[src/rtl/simple_result_buffer.sv]
// Writeback-side result FIFO with stop/drain/halt tracking and saturating result/drop counters.
// Optional RESULT_BUF_CYCLE_STAMP_EN adds a per-entry 16-bit push-cycle stamp on rd_stamp_o.
module simple_result_buffer #(
    parameter int unsigned DEPTH  = 8,
    parameter int unsigned DATA_W = 32,
    parameter int unsigned CNT_W  = 16
) (
    input  logic                     clk,
    input  logic                     n_reset,
    input  logic [DATA_W-1:0]        result_i,
    input  logic                     result_valid_i,
    input  logic                     stop_i,
    input  logic                     rd_ready_i,
    output logic [DATA_W-1:0]        rd_data_o,
    output logic                     rd_valid_o,
    output logic [$clog2(DEPTH):0]   level_o,
    output logic                     full_o,
    output logic                     overflow_o,
    output logic [CNT_W-1:0]         result_count_o,
    output logic [CNT_W-1:0]         drop_count_o,
    output logic                     halted_o
`ifdef RESULT_BUF_CYCLE_STAMP_EN
    ,
    output logic [15:0]              rd_stamp_o
`endif
);

    localparam int unsigned AW = $clog2(DEPTH);
    localparam int unsigned LW = AW + 1;
    localparam logic [CNT_W-1:0] CNT_MAX = {CNT_W{1'b1}};

    typedef enum logic [1:0] {
        ST_RUN,
        ST_DRAIN,
        ST_HALTED
    } state_t;

    state_t             r_state;
    logic [DATA_W-1:0]  r_mem [DEPTH];
    logic [AW-1:0]      r_wr_ptr;
    logic [AW-1:0]      r_rd_ptr;
    logic [LW-1:0]      r_level;
    logic               r_overflow;
    logic [CNT_W-1:0]   r_result_count;
    logic [CNT_W-1:0]   r_drop_count;
    logic               r_halted;

    logic w_full;
    logic w_rd_valid;
    logic w_pop;
    logic w_push;
    logic w_drop;

    // A full FIFO still accepts a push when the head is leaving in the same cycle.
    assign w_full     = (r_level == LW'(DEPTH));
    assign w_rd_valid = (r_level != '0);
    assign w_pop      = w_rd_valid && rd_ready_i;
    assign w_push     = result_valid_i && (r_state == ST_RUN) && (!w_full || w_pop);
    assign w_drop     = result_valid_i && (r_state == ST_RUN) && w_full && !w_pop;

    // Storage is not cleared by reset; only the pointers are.
    always_ff @(posedge clk) begin
        if (n_reset && w_push) begin
            r_mem[r_wr_ptr] <= result_i;
        end
    end

    always_ff @(posedge clk) begin
        if (!n_reset) begin
            r_state        <= ST_RUN;
            r_wr_ptr       <= '0;
            r_rd_ptr       <= '0;
            r_level        <= '0;
            r_overflow     <= 1'b0;
            r_result_count <= '0;
            r_drop_count   <= '0;
            r_halted       <= 1'b0;
        end else begin
            if (w_push) begin
                r_wr_ptr <= r_wr_ptr + AW'(1);
            end
            if (w_pop) begin
                r_rd_ptr <= r_rd_ptr + AW'(1);
            end
            if (w_push && !w_pop) begin
                r_level <= r_level + LW'(1);
            end else if (w_pop && !w_push) begin
                r_level <= r_level - LW'(1);
            end

            if (w_push && (r_result_count != CNT_MAX)) begin
                r_result_count <= r_result_count + CNT_W'(1);
            end
            if (w_drop) begin
                r_overflow <= 1'b1;
                if (r_drop_count != CNT_MAX) begin
                    r_drop_count <= r_drop_count + CNT_W'(1);
                end
            end

            case (r_state)
                ST_RUN: begin
                    if (stop_i) begin
                        r_state <= ST_DRAIN;
                    end
                end
                ST_DRAIN: begin
                    if ((r_level == '0) || ((r_level == LW'(1)) && w_pop)) begin
                        r_state  <= ST_HALTED;
                        r_halted <= 1'b1;
                    end
                end
                ST_HALTED: begin
                    r_halted <= 1'b1;
                end
                default: begin
                    r_state <= ST_RUN;
                end
            endcase
        end
    end

`ifdef RESULT_BUF_CYCLE_STAMP_EN
    logic [15:0] r_cycle;
    logic [15:0] r_stamp_mem [DEPTH];

    always_ff @(posedge clk) begin
        if (!n_reset) begin
            r_cycle <= '0;
        end else begin
            r_cycle <= r_cycle + 16'(1);
        end
    end

    always_ff @(posedge clk) begin
        if (n_reset && w_push) begin
            r_stamp_mem[r_wr_ptr] <= r_cycle;
        end
    end

    assign rd_stamp_o = r_stamp_mem[r_rd_ptr];
`endif

    assign rd_data_o      = r_mem[r_rd_ptr];
    assign rd_valid_o     = w_rd_valid;
    assign level_o        = r_level;
    assign full_o         = w_full;
    assign overflow_o     = r_overflow;
    assign result_count_o = r_result_count;
    assign drop_count_o   = r_drop_count;
    assign halted_o       = r_halted;

endmodule
[config.mk]
export PLATFORM = ihp-sg13g2
export DESIGN_NAME = simple_result_buffer
export DESIGN_NICKNAME = d
export VERILOG_FILES = /design/src/rtl/simple_result_buffer.sv
export SDC_FILE = /design/constraint.sdc
export NUM_CORES = 1
export LEC_CHECK = 0
export ABC_AREA = 1
export BUFFER_PORTS_ARGS = -buffer_cell sg13g2_buf_4
export CAP_MARGIN = 20
export CORE_MARGIN = 20
export CORE_UTILIZATION = 48
export DETAILED_ROUTE_END_ITERATION = 8
export HOLD_SLACK_MARGIN = 0.03
export PLACE_DENSITY = 0.68
export SETUP_SLACK_MARGIN = 0.1
export SLEW_MARGIN = 15
export SYNTH_ARGS = -nofsm -noshare
export SYNTH_HDL_FRONTEND = slang
export SYNTH_SLANG_ARGS = --single-unit
[constraint.sdc]
create_clock -name clk -period 2.03 [get_ports clk]
set_input_delay 0.203 -clock clk [delete_from_list [all_inputs] [get_ports clk]]
set_output_delay 0.203 -clock clk [all_outputs]
set_load 0.02 [all_outputs]
==> impl_metrics.env, run 1 <==
export IMPL_hold_ws_ns=0.0672
export IMPL_maxSlewHeadroom_pct=82.4
export IMPL_root_buffer="buf_8"
export IMPL_min_to="r_mem[3][7]"
export IMPL_maxCapViolCount=0
export IMPL_synth_seq_cells=305
export IMPL_hold_start="result_i[7]"
export IMPL_fin_tns_setup_ns=0
export IMPL_place_gp_congestion=0.506
export IMPL_layout_common_cells="456 x o21ai_1, 305 x tiehi, 304 x nand2_1, 304 x dfrbpq_1, 145 x buf_1"
export IMPL_worst_pin_slew_ns=0.442
export IMPL_timing_final_crit_share_pct=87.5
export IMPL_clock_path_buffers=3
export IMPL_grt_setup_unrepaired="true"
export IMPL_numPortBuffers=108
export IMPL_avgSynthCellArea_um2=16.0
export IMPL_skew_ns=0.00650
export IMPL_critPathMaxFanout=8
export IMPL_slew_viol_final=0
export IMPL_post_dp_cell_area_um2=30500
export IMPL_drc=0
export IMPL_cts_made_buffers=48
export IMPL_rows=61
export IMPL_wl_per_cell_um=22.2
export IMPL_endpoint_kind="primary output"
export IMPL_r2r_start="result_count_o[1]"
export IMPL_drt_iter0_drc=522
export IMPL_antenna_found_initial=0
export IMPL_layout_commonest_cell="o21ai_1"
export IMPL_drv_fanout=0
export IMPL_first_pass_iters=4
export IMPL_globalRouteOverflowTotal=0
export IMPL_power_density_nw_per_um2=567
export IMPL_h_tree_depth=3
export IMPL_worstHoldPathCells=3
export IMPL_crit_type="reg -> out"
export IMPL_reg2reg_depth=12
export IMPL_syn_inst=1631
export IMPL_start_util_pct=48.7
export IMPL_grt_max_degree=9
export IMPL_outcome="completed"
export IMPL_ff2ff_setup_slack_ns=0.29
export IMPL_antenna_cells=0
export IMPL_final_setup_viol_count=0
export IMPL_syn_area_um2=26200
export IMPL_critPathRequiredTime_ns=1.83
export IMPL_area_growth_pct=25.3
export IMPL_yosysWarnings=1
export IMPL_reg2reg_to="result_count_o[9]"
export IMPL_ys_types=31
export IMPL_fin_crit_ns=1.78
export IMPL_dieWidth_um=274
export IMPL_wirelength_um=48500
export IMPL_fmaxAchievable_ghz=0.563
export IMPL_antenna_left=0
export IMPL_arrival_ns=1.57
export IMPL_grt_pass1_wl_um=77300
export IMPL_place_hpwl_um=37000
export IMPL_grt_pass1_vias=12100
export IMPL_fillers=2837
export IMPL_final_util_pct=61.0
export IMPL_num_io_pins=109
export IMPL_clock_latency_ns=0.31
export IMPL_cts_sinks=305
export IMPL_drive_gt1_share_pct=10.8
export IMPL_final_area_um2=32800
export IMPL_p_leak_nw=1500
export IMPL_die_h_um=274
export IMPL_final_nets=2219
export IMPL_clk_pin_slew_ns=0.02
export IMPL_hold_path_class="in -> reg"
export IMPL_cts_tree="built"
export IMPL_critPathLaunchType="flop"
export IMPL_route_vias_total=11800
export IMPL_die_area_um2=74800
export IMPL_peakVddDrop_uv=11000
export IMPL_hold_viol=0
export IMPL_ys_seq_area_share_pct=57.1
export IMPL_design_core_area_um2=53800
export IMPL_well_tap_count=0
export IMPL_power_mw=18.6
export IMPL_vias_per_cell=5.42
export IMPL_grtUsageTotal_pct=8.57
[area by class of cell]
type / instances / area (um^2) / share of cell area (%)
Clock buffer: 50 / 2070 / 6.32
Multi-Input combinational cell: 1070 / 9430 / 28.7
Sequential cell: 305 / 14900 / 45.6
Inverter: 143 / 795 / 2.42
Tie cell: 305 / 2210 / 6.75
Timing Repair Buffer: 309 / 3340 / 10.2
Clock inverter: 1 / 5.44 / 0.0166
[per-stage QoR]
stage          worst slack (ns)  cells
4_1_cts                   0.127   2174
6_report                  0.253   2183
3_5_place_dp              0.198   2122
5_1_grt                  0.0617   2183
2_1_floorplan             0.455   1935
3_3_place_gp              0.276   2122
[worst max path at each step]
stage | startpoint | to | cells past startpoint | slack (ns)
6_report | flop | rd_data_o[10] | 7 | 0.25
4_1_cts | flop | rd_data_o[9] | 7 | 0.13
5_1_grt | flop | rd_data_o[23] | 9 | 0.06
3_5_place_dp | result_count_o[1] | result_count_o[9] | 11 | 0.20
3_3_place_gp | result_valid_i | r_mem[6][13] | 13 | 0.28
2_1_floorplan | level_o[1] | r_mem[6][23] | 15 | 0.45
[routing by layer]
metal / global-route usage (%) / wire length, um / vias up
Metal5: 0 / 0 / -
Metal4: 0.0984 / 934 / 0
Metal3: 13.3 / 20500 / 159
Metal2: 21.7 / 27000 / 5230
Metal1: - / - / 6448
[timing repair]
action / 4_1_cts / 5_1_grt
pin swaps: 0 / 1
setup buffers: 0 / 3
hold buffers: 1 / 6
setup endpoints to repair: 8 / 79
resized for setup: 3 / 8
hold endpoints to repair: 1 / 6
[report_power, final]
part / internal [mW] / switching [mW]
combinational: 1.54 / 2.03
clock: 3.25 / 1.72
sequential: 9.67 / 0.373
total: 14.5 / 4.12
[critical path, cell delays in order, from the launching register on]
cell and delay (ns):
dfrbpq_2 0.25, buf_2 0.16, buf_1 0.18, buf_1 0.22, nor2_1 0.08, o21ai_1 0.14
mux2_1 0.13, buf_4 0.10
[synth_stat cells]
| cell | number | area [um^2] |
|---|---|---|
| buf_2 | 28 | 254 |
| nor2_2 | 6 | 65.3 |
| nor3_2 | 3 | 49.0 |
| and2_1 | 1 | 9.07 |
| xor2_1 | 1 | 14.5 |
| inv_2 | 1 | 7.26 |
| nand2_2 | 7 | 76.2 |
| xnor2_1 | 5 | 72.6 |
| nor3_1 | 18 | 163 |
| a221oi_1 | 4 | 58.1 |
| a22oi_1 | 1 | 10.8 |
| nand2b_1 | 7 | 63.5 |
| buf_1 | 66 | 479 |
| a21o_1 | 2 | 25.4 |
| inv_4 | 2 | 21.8 |
| nor2_1 | 99 | 719 |
| nand2_1 | 306 | 2220 |
| a21oi_1 | 84 | 762 |
| o21ai_1 | 456 | 4140 |
| buf_4 | 16 | 232 |
| and3_1 | 2 | 25.4 |
| dfrbpq_1 | 305 | 14900 |
| nand4_1 | 5 | 54.4 |
| mux2_1 | 32 | 581 |
| nor2b_1 | 6 | 54.4 |
| inv_1 | 140 | 762 |
| a21oi_2 | 5 | 72.6 |
| nand3_1 | 18 | 163 |
| buf_8 | 2 | 47.2 |
| tiehi | 1 | 7.26 |
| nor4_1 | 2 | 21.8 |
[cell families (layout without fill, tap and decap cells)]
group	after synthesis	in the layout	share of synthesized area, %
compound gates	552	552	19.4
xor+xnor	6	6	0.333
buf+inv	255	503	6.89
flops	305	305	57.1
mux	32	32	2.22
other cells	1	305	0.0277
simple gates	480	480	14.1
[state kept, by name (all words and copies together) (netlist names), named ones only]
name	count
r_wr_ptr	3
halted_o	1
r_mem	256
result_count_o	16
level_o	4
r_state	2
overflow_o	1
drop_count_o	16
r_rd_ptr	3
Note: power is estimated with default switching activity, not from simulation.
==> inputs of run 2 (changes only) <==
--- a/config.mk
+++ b/config.mk
@@ -5,7 +5,7 @@
 export SDC_FILE = /design/constraint.sdc
 export NUM_CORES = 1
 export LEC_CHECK = 0
-export ABC_AREA = 1
+export ABC_AREA = 0
 export BUFFER_PORTS_ARGS = -buffer_cell sg13g2_buf_4
 export CAP_MARGIN = 20
 export CORE_MARGIN = 20
==> constraint.sdc (replaced) <==
create_clock -name clk -period 2.2 [get_ports clk]
set_input_delay 0.22 -clock clk [delete_from_list [all_inputs] [get_ports clk]]
set_output_delay 0.22 -clock clk [all_outputs]
set_load 0.02 [all_outputs]
==> run 2 against run 1 <==
  * Cell count down 34%
  * Die area down 0.65%
  * Count of clock-buffer cells in the layout unchanged
  * Sequential share of layout area up 1.9 points
  * Utilization down 1.2 points
  * Total power down 16%
  * Combinational power down 43%
  * Non-clock buffer count down 118
  * Critical path type unchanged
  * Highest routed layer unchanged
==> impl_metrics.env, run 2 <==
export IMPL_seqPwrFrac_pct=57.7
export IMPL_p_int_mw=13.0
export IMPL_h_tree_depth=3
export IMPL_skew_ns=0.00698
export IMPL_power_share_clock_pct=29.3
export IMPL_route_vias_total=8162
export IMPL_globalRouteOverflowTotal=0
export IMPL_start_util_pct=49.3
export IMPL_critPathBufInv=3
export IMPL_netSwitchingFraction_pct=17.1
export IMPL_path_delay_family="buffers and inverters"
export IMPL_p_switching_mw=2.68
export IMPL_slew_viol_final=0
export IMPL_cp_slowest_cell="dfrbpq_1"
export IMPL_first_pass_iters=4
export IMPL_area_growth_pct=21.3
export IMPL_fin_crit_ns=1.83
export IMPL_cp_num_cells=5
export IMPL_final_setup_viol_count=0
export IMPL_cp_slowest_stage_delay_ns=0.36
export IMPL_peakVddDrop_uv=5860
export IMPL_maxSlewHeadroom_pct=76.8
export IMPL_synth_main_ff_cell="dfrbpq_1"
export IMPL_place_gp_congestion=0.509
export IMPL_metal4WireLength_um=216
export IMPL_cts_made_buffers=48
export IMPL_hold_path_class="in -> reg"
export IMPL_clock_latency_ns=0.30
export IMPL_cts_sinks=305
export IMPL_drt_iter0_drc=264
export IMPL_antenna_left=0
export IMPL_antenna_found_initial=0
export IMPL_cts_tree="built"
export IMPL_layout_common_cells="305 x dfrbpq_1, 305 x tiehi, 295 x mux2_1, 112 x buf_4, 64 x mux4_1"
export IMPL_timing_final_crit_share_pct=83.2
export IMPL_wl_metal3_um=19700
export IMPL_design_core_area_um2=52700
export IMPL_vias_per_cell=5.68
export IMPL_ys_seq_area_share_pct=57.5
export IMPL_reg2reg_depth=6
export IMPL_critPathLaunchType="flop"
export IMPL_clk_pin_slew_ns=0.02
export IMPL_numPortBuffers=108
export IMPL_critPathMaxFanout=8
export IMPL_outcome="completed"
export IMPL_wl_per_cell_um=29.4
export IMPL_rows=60
export IMPL_fmaxAchievable_ghz=0.546
export IMPL_final_nets=1474
export IMPL_grt_max_degree=9
export IMPL_grt_pass1_vias=9159
export IMPL_grt_pass1_wl_um=65000
export IMPL_wl_metal2_um=22400
export IMPL_fillers=2523
export IMPL_hold_ws_ns=0.110
export IMPL_die_h_um=273
export IMPL_post_cts_setup_buffers=0
export IMPL_routed_top_layer="Metal4"
export IMPL_drv_fanout=0
export IMPL_synth_seq_cells=305
export IMPL_hold_viol=0
export IMPL_synthTopCellsByArea="dfrbpq_1 58%, mux2_1 21%, mux4_1 9.4%"
export IMPL_synth_common_cells="305 x dfrbpq_1, 295 x mux2_1, 71 x buf_1, 64 x mux4_1"
export IMPL_wirelength_um=42300
export IMPL_maxCapViolCount=0
export IMPL_root_buffer="buf_8"
export IMPL_largest_reg_flops=256
export IMPL_yosysWarnings=1
export IMPL_crit_type="reg -> out"
export IMPL_avgSynthCellArea_um2=26.0
export IMPL_antenna_cells=0
export IMPL_cts_resized=0
export IMPL_endpoint_kind="primary output"
export IMPL_clock_path_buffers=3
export IMPL_crit_chain="buf_8 > buf_1 > mux4_1 > mux2_1 > buf_4"
export IMPL_drive_gt1_share_pct=13.2
export IMPL_worst_pin_slew_ns=0.581
export IMPL_place_hpwl_um=31400
export IMPL_p_leak_nw=1550
export IMPL_fin_tns_setup_ns=0
export IMPL_well_tap_count=0
export IMPL_post_synth_top_count_cell="dfrbpq_1"
export IMPL_drc=0
export IMPL_power_density_nw_per_um2=497
export IMPL_critPathRequiredTime_ns=1.98
export IMPL_arrival_ns=1.61
export IMPL_yosysTopAreaCell="dfrbpq_1"
export IMPL_regMostFlops="r_mem"
export IMPL_die_area_um2=74300
export IMPL_dieWidth_um=273
export IMPL_postCtsHoldBufs=0
export IMPL_grtUsageTotal_pct=7.47
export IMPL_worstHoldPathCells=3
export IMPL_ys_types=35
export IMPL_syn_inst=1000
export IMPL_num_io_pins=109
export IMPL_synth_top_area_share_pct=57.5
export IMPL_final_util_pct=59.8
export IMPL_syn_area_um2=26000
export IMPL_combPwrFrac_pct=12.9
export IMPL_grt_setup_unrepaired="false"
-- run 2: cell families after synthesis --
family	after synthesis	synth area share [%]
AOI/OAI and AO/OA	42	1.61
xor gates and xnor gates	12	0.671
buffers and inverters	123	4.30
DFF	305	57.5
muxes	359	30.0
other	1	0.0279
and+or+nand+nor	158	5.86
-- run 2: metal layers --
layer   up-vias  track usage, %
Metal2     3615            17.5
Metal1     4505               -
Metal3       42            12.8
Metal5        -               0
Metal4        0               0
-- run 2: stage by stage --
stage	worst slack (ns)	cell area (um^2)	total power, mW	instances
CTS	0.319	31500	15.8	1438
detailed placement	0.355	29400	11.2	1387
global placement	0.398	29400	11.1	1387
finish	0.369	31500	15.7	1438
global route	0.216	31500	16.2	1438
floorplan	0.669	28200	10.4	1304
-- run 2: area by class of cell --
| cell class | count | area, um^2 | share of cell area, % |
|---|---|---|---|
| tie | 305 | 2210 | 7.03 |
| sequential | 305 | 14900 | 47.4 |
| clock buffer | 50 | 2070 | 6.58 |
| inverter | 15 | 81.6 | 0.259 |
| multi-input combinational | 571 | 9910 | 31.4 |
| clock inverter | 1 | 5.44 | 0.0173 |
| timing repair buffer | 191 | 2280 | 7.23 |
-- run 2: final timing paths --
check | startpoint | to | slack, ns
max | flop | rd_data_o[29] | 0.37
min | n_reset | result_count_o[2] | 0.11
max reg2reg | r_state[1] | r_mem[6][27] | 0.38
min reg2reg | r_state[1] | r_state[0] | 0.31
-- run 2: power by group through the flow --
stage / logic, mW / registers, mW / clock network [mW]
finish: 2.03 / 9.05 / 4.59
global route: 2.20 / 9.12 / 4.83
detailed placement: 2.05 / 9.12 / 0
CTS: 2.07 / 9.05 / 4.64
floorplan: 1.43 / 8.99 / 0
global placement: 2.03 / 9.10 / 0
-- run 2: worst min-delay path: cells and delay by family --
family,cells,cell delay [ns]
buffers and inverters,1,0.08
AOI/OAI and AO/OA,2,0.07
==> inputs of run 3 (changes only) <==
--- a/config.mk
+++ b/config.mk
@@ -5,14 +5,14 @@
 export SDC_FILE = /design/constraint.sdc
 export NUM_CORES = 1
 export LEC_CHECK = 0
-export ABC_AREA = 0
+export ABC_AREA = 1
 export BUFFER_PORTS_ARGS = -buffer_cell sg13g2_buf_4
 export CAP_MARGIN = 20
 export CORE_MARGIN = 20
 export CORE_UTILIZATION = 48
 export DETAILED_ROUTE_END_ITERATION = 8
 export HOLD_SLACK_MARGIN = 0.03
-export PLACE_DENSITY = 0.68
+export PLACE_DENSITY = 0.71
 export SETUP_SLACK_MARGIN = 0.1
 export SLEW_MARGIN = 15
 export SYNTH_ARGS = -nofsm -noshare
==> constraint.sdc (replaced) <==
create_clock -name clk -period 1.6 [get_ports clk]
set_input_delay 0.16 -clock clk [delete_from_list [all_inputs] [get_ports clk]]
set_output_delay 0.16 -clock clk [all_outputs]
set_load 0.02 [all_outputs]
==> run 3 against run 2 <==
  * The run now ends with negative setup slack unresolved
  * Total power up 58%
  * Cell count rose by 59%
  * Hold slack better by 0.071 ns
  * Global-route usage is 1.6 points higher
  * Via count rose by 54%
  * Sequential share of layout area down 6.9 points
  * Critical path depth increased by 13
  * Largest cell class unchanged
==> impl_metrics.env, run 3 (same netlist as run 1, synthesis figures left out) <==
export IMPL_maxCapViolCount=0
export IMPL_regMostFlops="r_mem"
export IMPL_root_buffer="buf_8"
export IMPL_dieWidth_um=274
export IMPL_fmaxAchievable_ghz=0.584
export IMPL_wl_per_cell_um=23.4
export IMPL_p_int_mw=19.2
export IMPL_wl_metal2_um=30200
export IMPL_final_nets=2327
export IMPL_hold_viol=0
export IMPL_antenna_found_initial=0
export IMPL_skew_ns=0.0103
export IMPL_violations="negative setup slack"
export IMPL_num_io_pins=109
export IMPL_cts_made_buffers=48
export IMPL_clk_pin_slew_ns=0.03
export IMPL_netSwitchingFraction_pct=22.6
export IMPL_drive_gt1_share_pct=20.3
export IMPL_cts_tree="built"
export IMPL_hold_ws_ns=0.182
export IMPL_arrival_ns=1.90
export IMPL_layout_commonest_cell="o21ai_1"
export IMPL_cp_slowest_stage_delay_ns=0.18
export IMPL_combPwrFrac_pct=22.8
export IMPL_antenna_cells=0
export IMPL_setup_ws_ns=-0.113
export IMPL_p_switching_mw=5.59
export IMPL_grt_setup_unrepaired="true"
export IMPL_clock_path_buffers=3
export IMPL_clock_latency_ns=0.31
export IMPL_grt_pass1_wl_um=81600
export IMPL_final_util_pct=68.6
export IMPL_well_tap_count=0
export IMPL_first_pass_iters=5
export IMPL_rows=61
export IMPL_outcome="finished with violations"
export IMPL_wl_metal3_um=21800
export IMPL_cp_slowest_cell="dfrbpq_2"
export IMPL_design_core_area_um2=53800
export IMPL_place_hpwl_um=37800
export IMPL_slew_viol_final=0
export IMPL_endpoint_kind="flop"
export IMPL_antenna_left=0
export IMPL_critPathMaxFanout=2
export IMPL_peakVddDrop_uv=11200
export IMPL_grt_pass1_vias=12700
export IMPL_fin_crit_ns=1.71
export IMPL_drt_iter0_drc=603
export IMPL_worst_pin_slew_ns=0.293
export IMPL_hold_path_class="in -> reg"
export IMPL_h_tree_depth=3
export IMPL_power_share_clock_pct=25.6
export IMPL_grt_max_degree=9
export IMPL_drc=0
export IMPL_start_util_pct=48.7
export IMPL_numPortBuffers=108
export IMPL_timing_final_crit_share_pct=107
export IMPL_die_area_um2=74800
export IMPL_cts_sinks=305
export IMPL_metal4WireLength_um=1540
export IMPL_maxSlewHeadroom_pct=88.3
export IMPL_crit_type="reg -> reg"
export IMPL_area_growth_pct=41.1
export IMPL_crit_chain="nand2_2 > nor3_2 > nand4_1 > buf_1 > buf_1 > buf_1 > buf_1 > buf_1 > buf_2 > buf_1 > buf_1 > buf_1 > buf_1 > buf_1 > buf_2 > nor2_2 > nand3_1 > a21oi_1"
export IMPL_dp_cells=2130
export IMPL_largest_reg_flops=256
export IMPL_path_common_cell="buf_1"
export IMPL_final_setup_viol_count=8
export IMPL_critPathLaunchType="flop"
export IMPL_die_h_um=274
export IMPL_power_density_nw_per_um2=671
export IMPL_instances_no_fill=2291
export IMPL_place_gp_congestion=0.510
export IMPL_critPathRequiredTime_ns=1.79
export IMPL_drv_fanout=0
export IMPL_seqPwrFrac_pct=51.6
export IMPL_grtUsageTotal_pct=9.06
export IMPL_p_leak_nw=1380
export IMPL_route_vias_total=12600
export IMPL_layout_common_cells="456 x o21ai_1, 305 x tiehi, 297 x dfrbpq_1, 284 x nand2_1, 133 x inv_1"
export IMPL_wirelength_um=53600
export IMPL_vias_per_cell=5.50
export IMPL_globalRouteOverflowTotal=0
## run 3: cell count changes in the layout (fill, tap and decap cells not counted), sizes merged, moves of 64 or more
cell | previous run | this run
mux2 | 295 | 32
mux4 | 64 | 0
a21oi | 24 | 89
nand2 | 23 | 313
o21ai | 9 | 456
inv | 16 | 144
nor2 | 27 | 105
buf | 241 | 434
## run 3: stage by stage
stage	power, mW	setup slack, ns	cell area [um^2]	setup TNS [ns]
after floorplan	15.6	0.0831	28400	0
after detailed placement	17.4	-0.135	30700	-1.05
after CTS	24.4	-0.0278	35200	-0.0554
after global placement	17.2	-0.0350	30700	-0.0928
final	24.8	-0.113	36900	-0.472
after global routing	25.7	-0.214	36900	-2.64
## run 3: worst paths after layout
path / startpoint / cells after the start / slack (ns) / end
hold / removal: rd_ready_i / 5 / 0.18 / r_state[1]
setup reg to reg: result_count_o[1] / 18 / -0.11 / result_count_o[8]
setup / recovery: result_count_o[1] / 18 / -0.11 / result_count_o[8]
hold reg to reg: r_mem[1][9] / 2 / 0.29 / r_mem[1][9]
## run 3: worst max-delay path: cells and delay by family (launching register included)
family                 cells  cell delay [ns]
buffers and inverters     12             0.80
DFF                        1             0.18
and+or+nand+nor            5             0.52
AOI/OAI and AO/OA          1             0.09
## run 3: per-layer routing
layer,up-vias,part of all wire [%],track usage (%)
Metal2,5628,56,23.2
Metal5,-,0,0
Metal3,275,41,13.9
Metal1,6685,-,-
Metal4,2,2.9,0.116
## run 3: power groups by stage
stage               Combinational, mW  Clock [mW]  Sequential, mW
detailed placement               4.59           0            12.8
global route                     6.22        6.64            12.9
finish                           5.65        6.33            12.8
floorplan                        2.86           0            12.7
global placement                 4.48           0            12.8
CTS                              5.28        6.40            12.8
## run 3: final cells by class
type / instances / area (um^2)
Clock buffer: 50 / 2070
Sequential cell: 305 / 15000
Inverter: 143 / 836
Timing Repair Buffer: 417 / 7010
Tie cell: 305 / 2210
Fill cell: 2408 / 16900
Multi-Input combinational cell: 1070 / 9820
Clock inverter: 1 / 5.44
## run 3: timing repair
action	CTS	global route
cloned	0	0
hold endpoints to repair	32	1
endpoints found under the setup margin	260	287
pin swaps	65	62
hold buffers	32	1
setup buffers	45	32
resized for setup	222	206
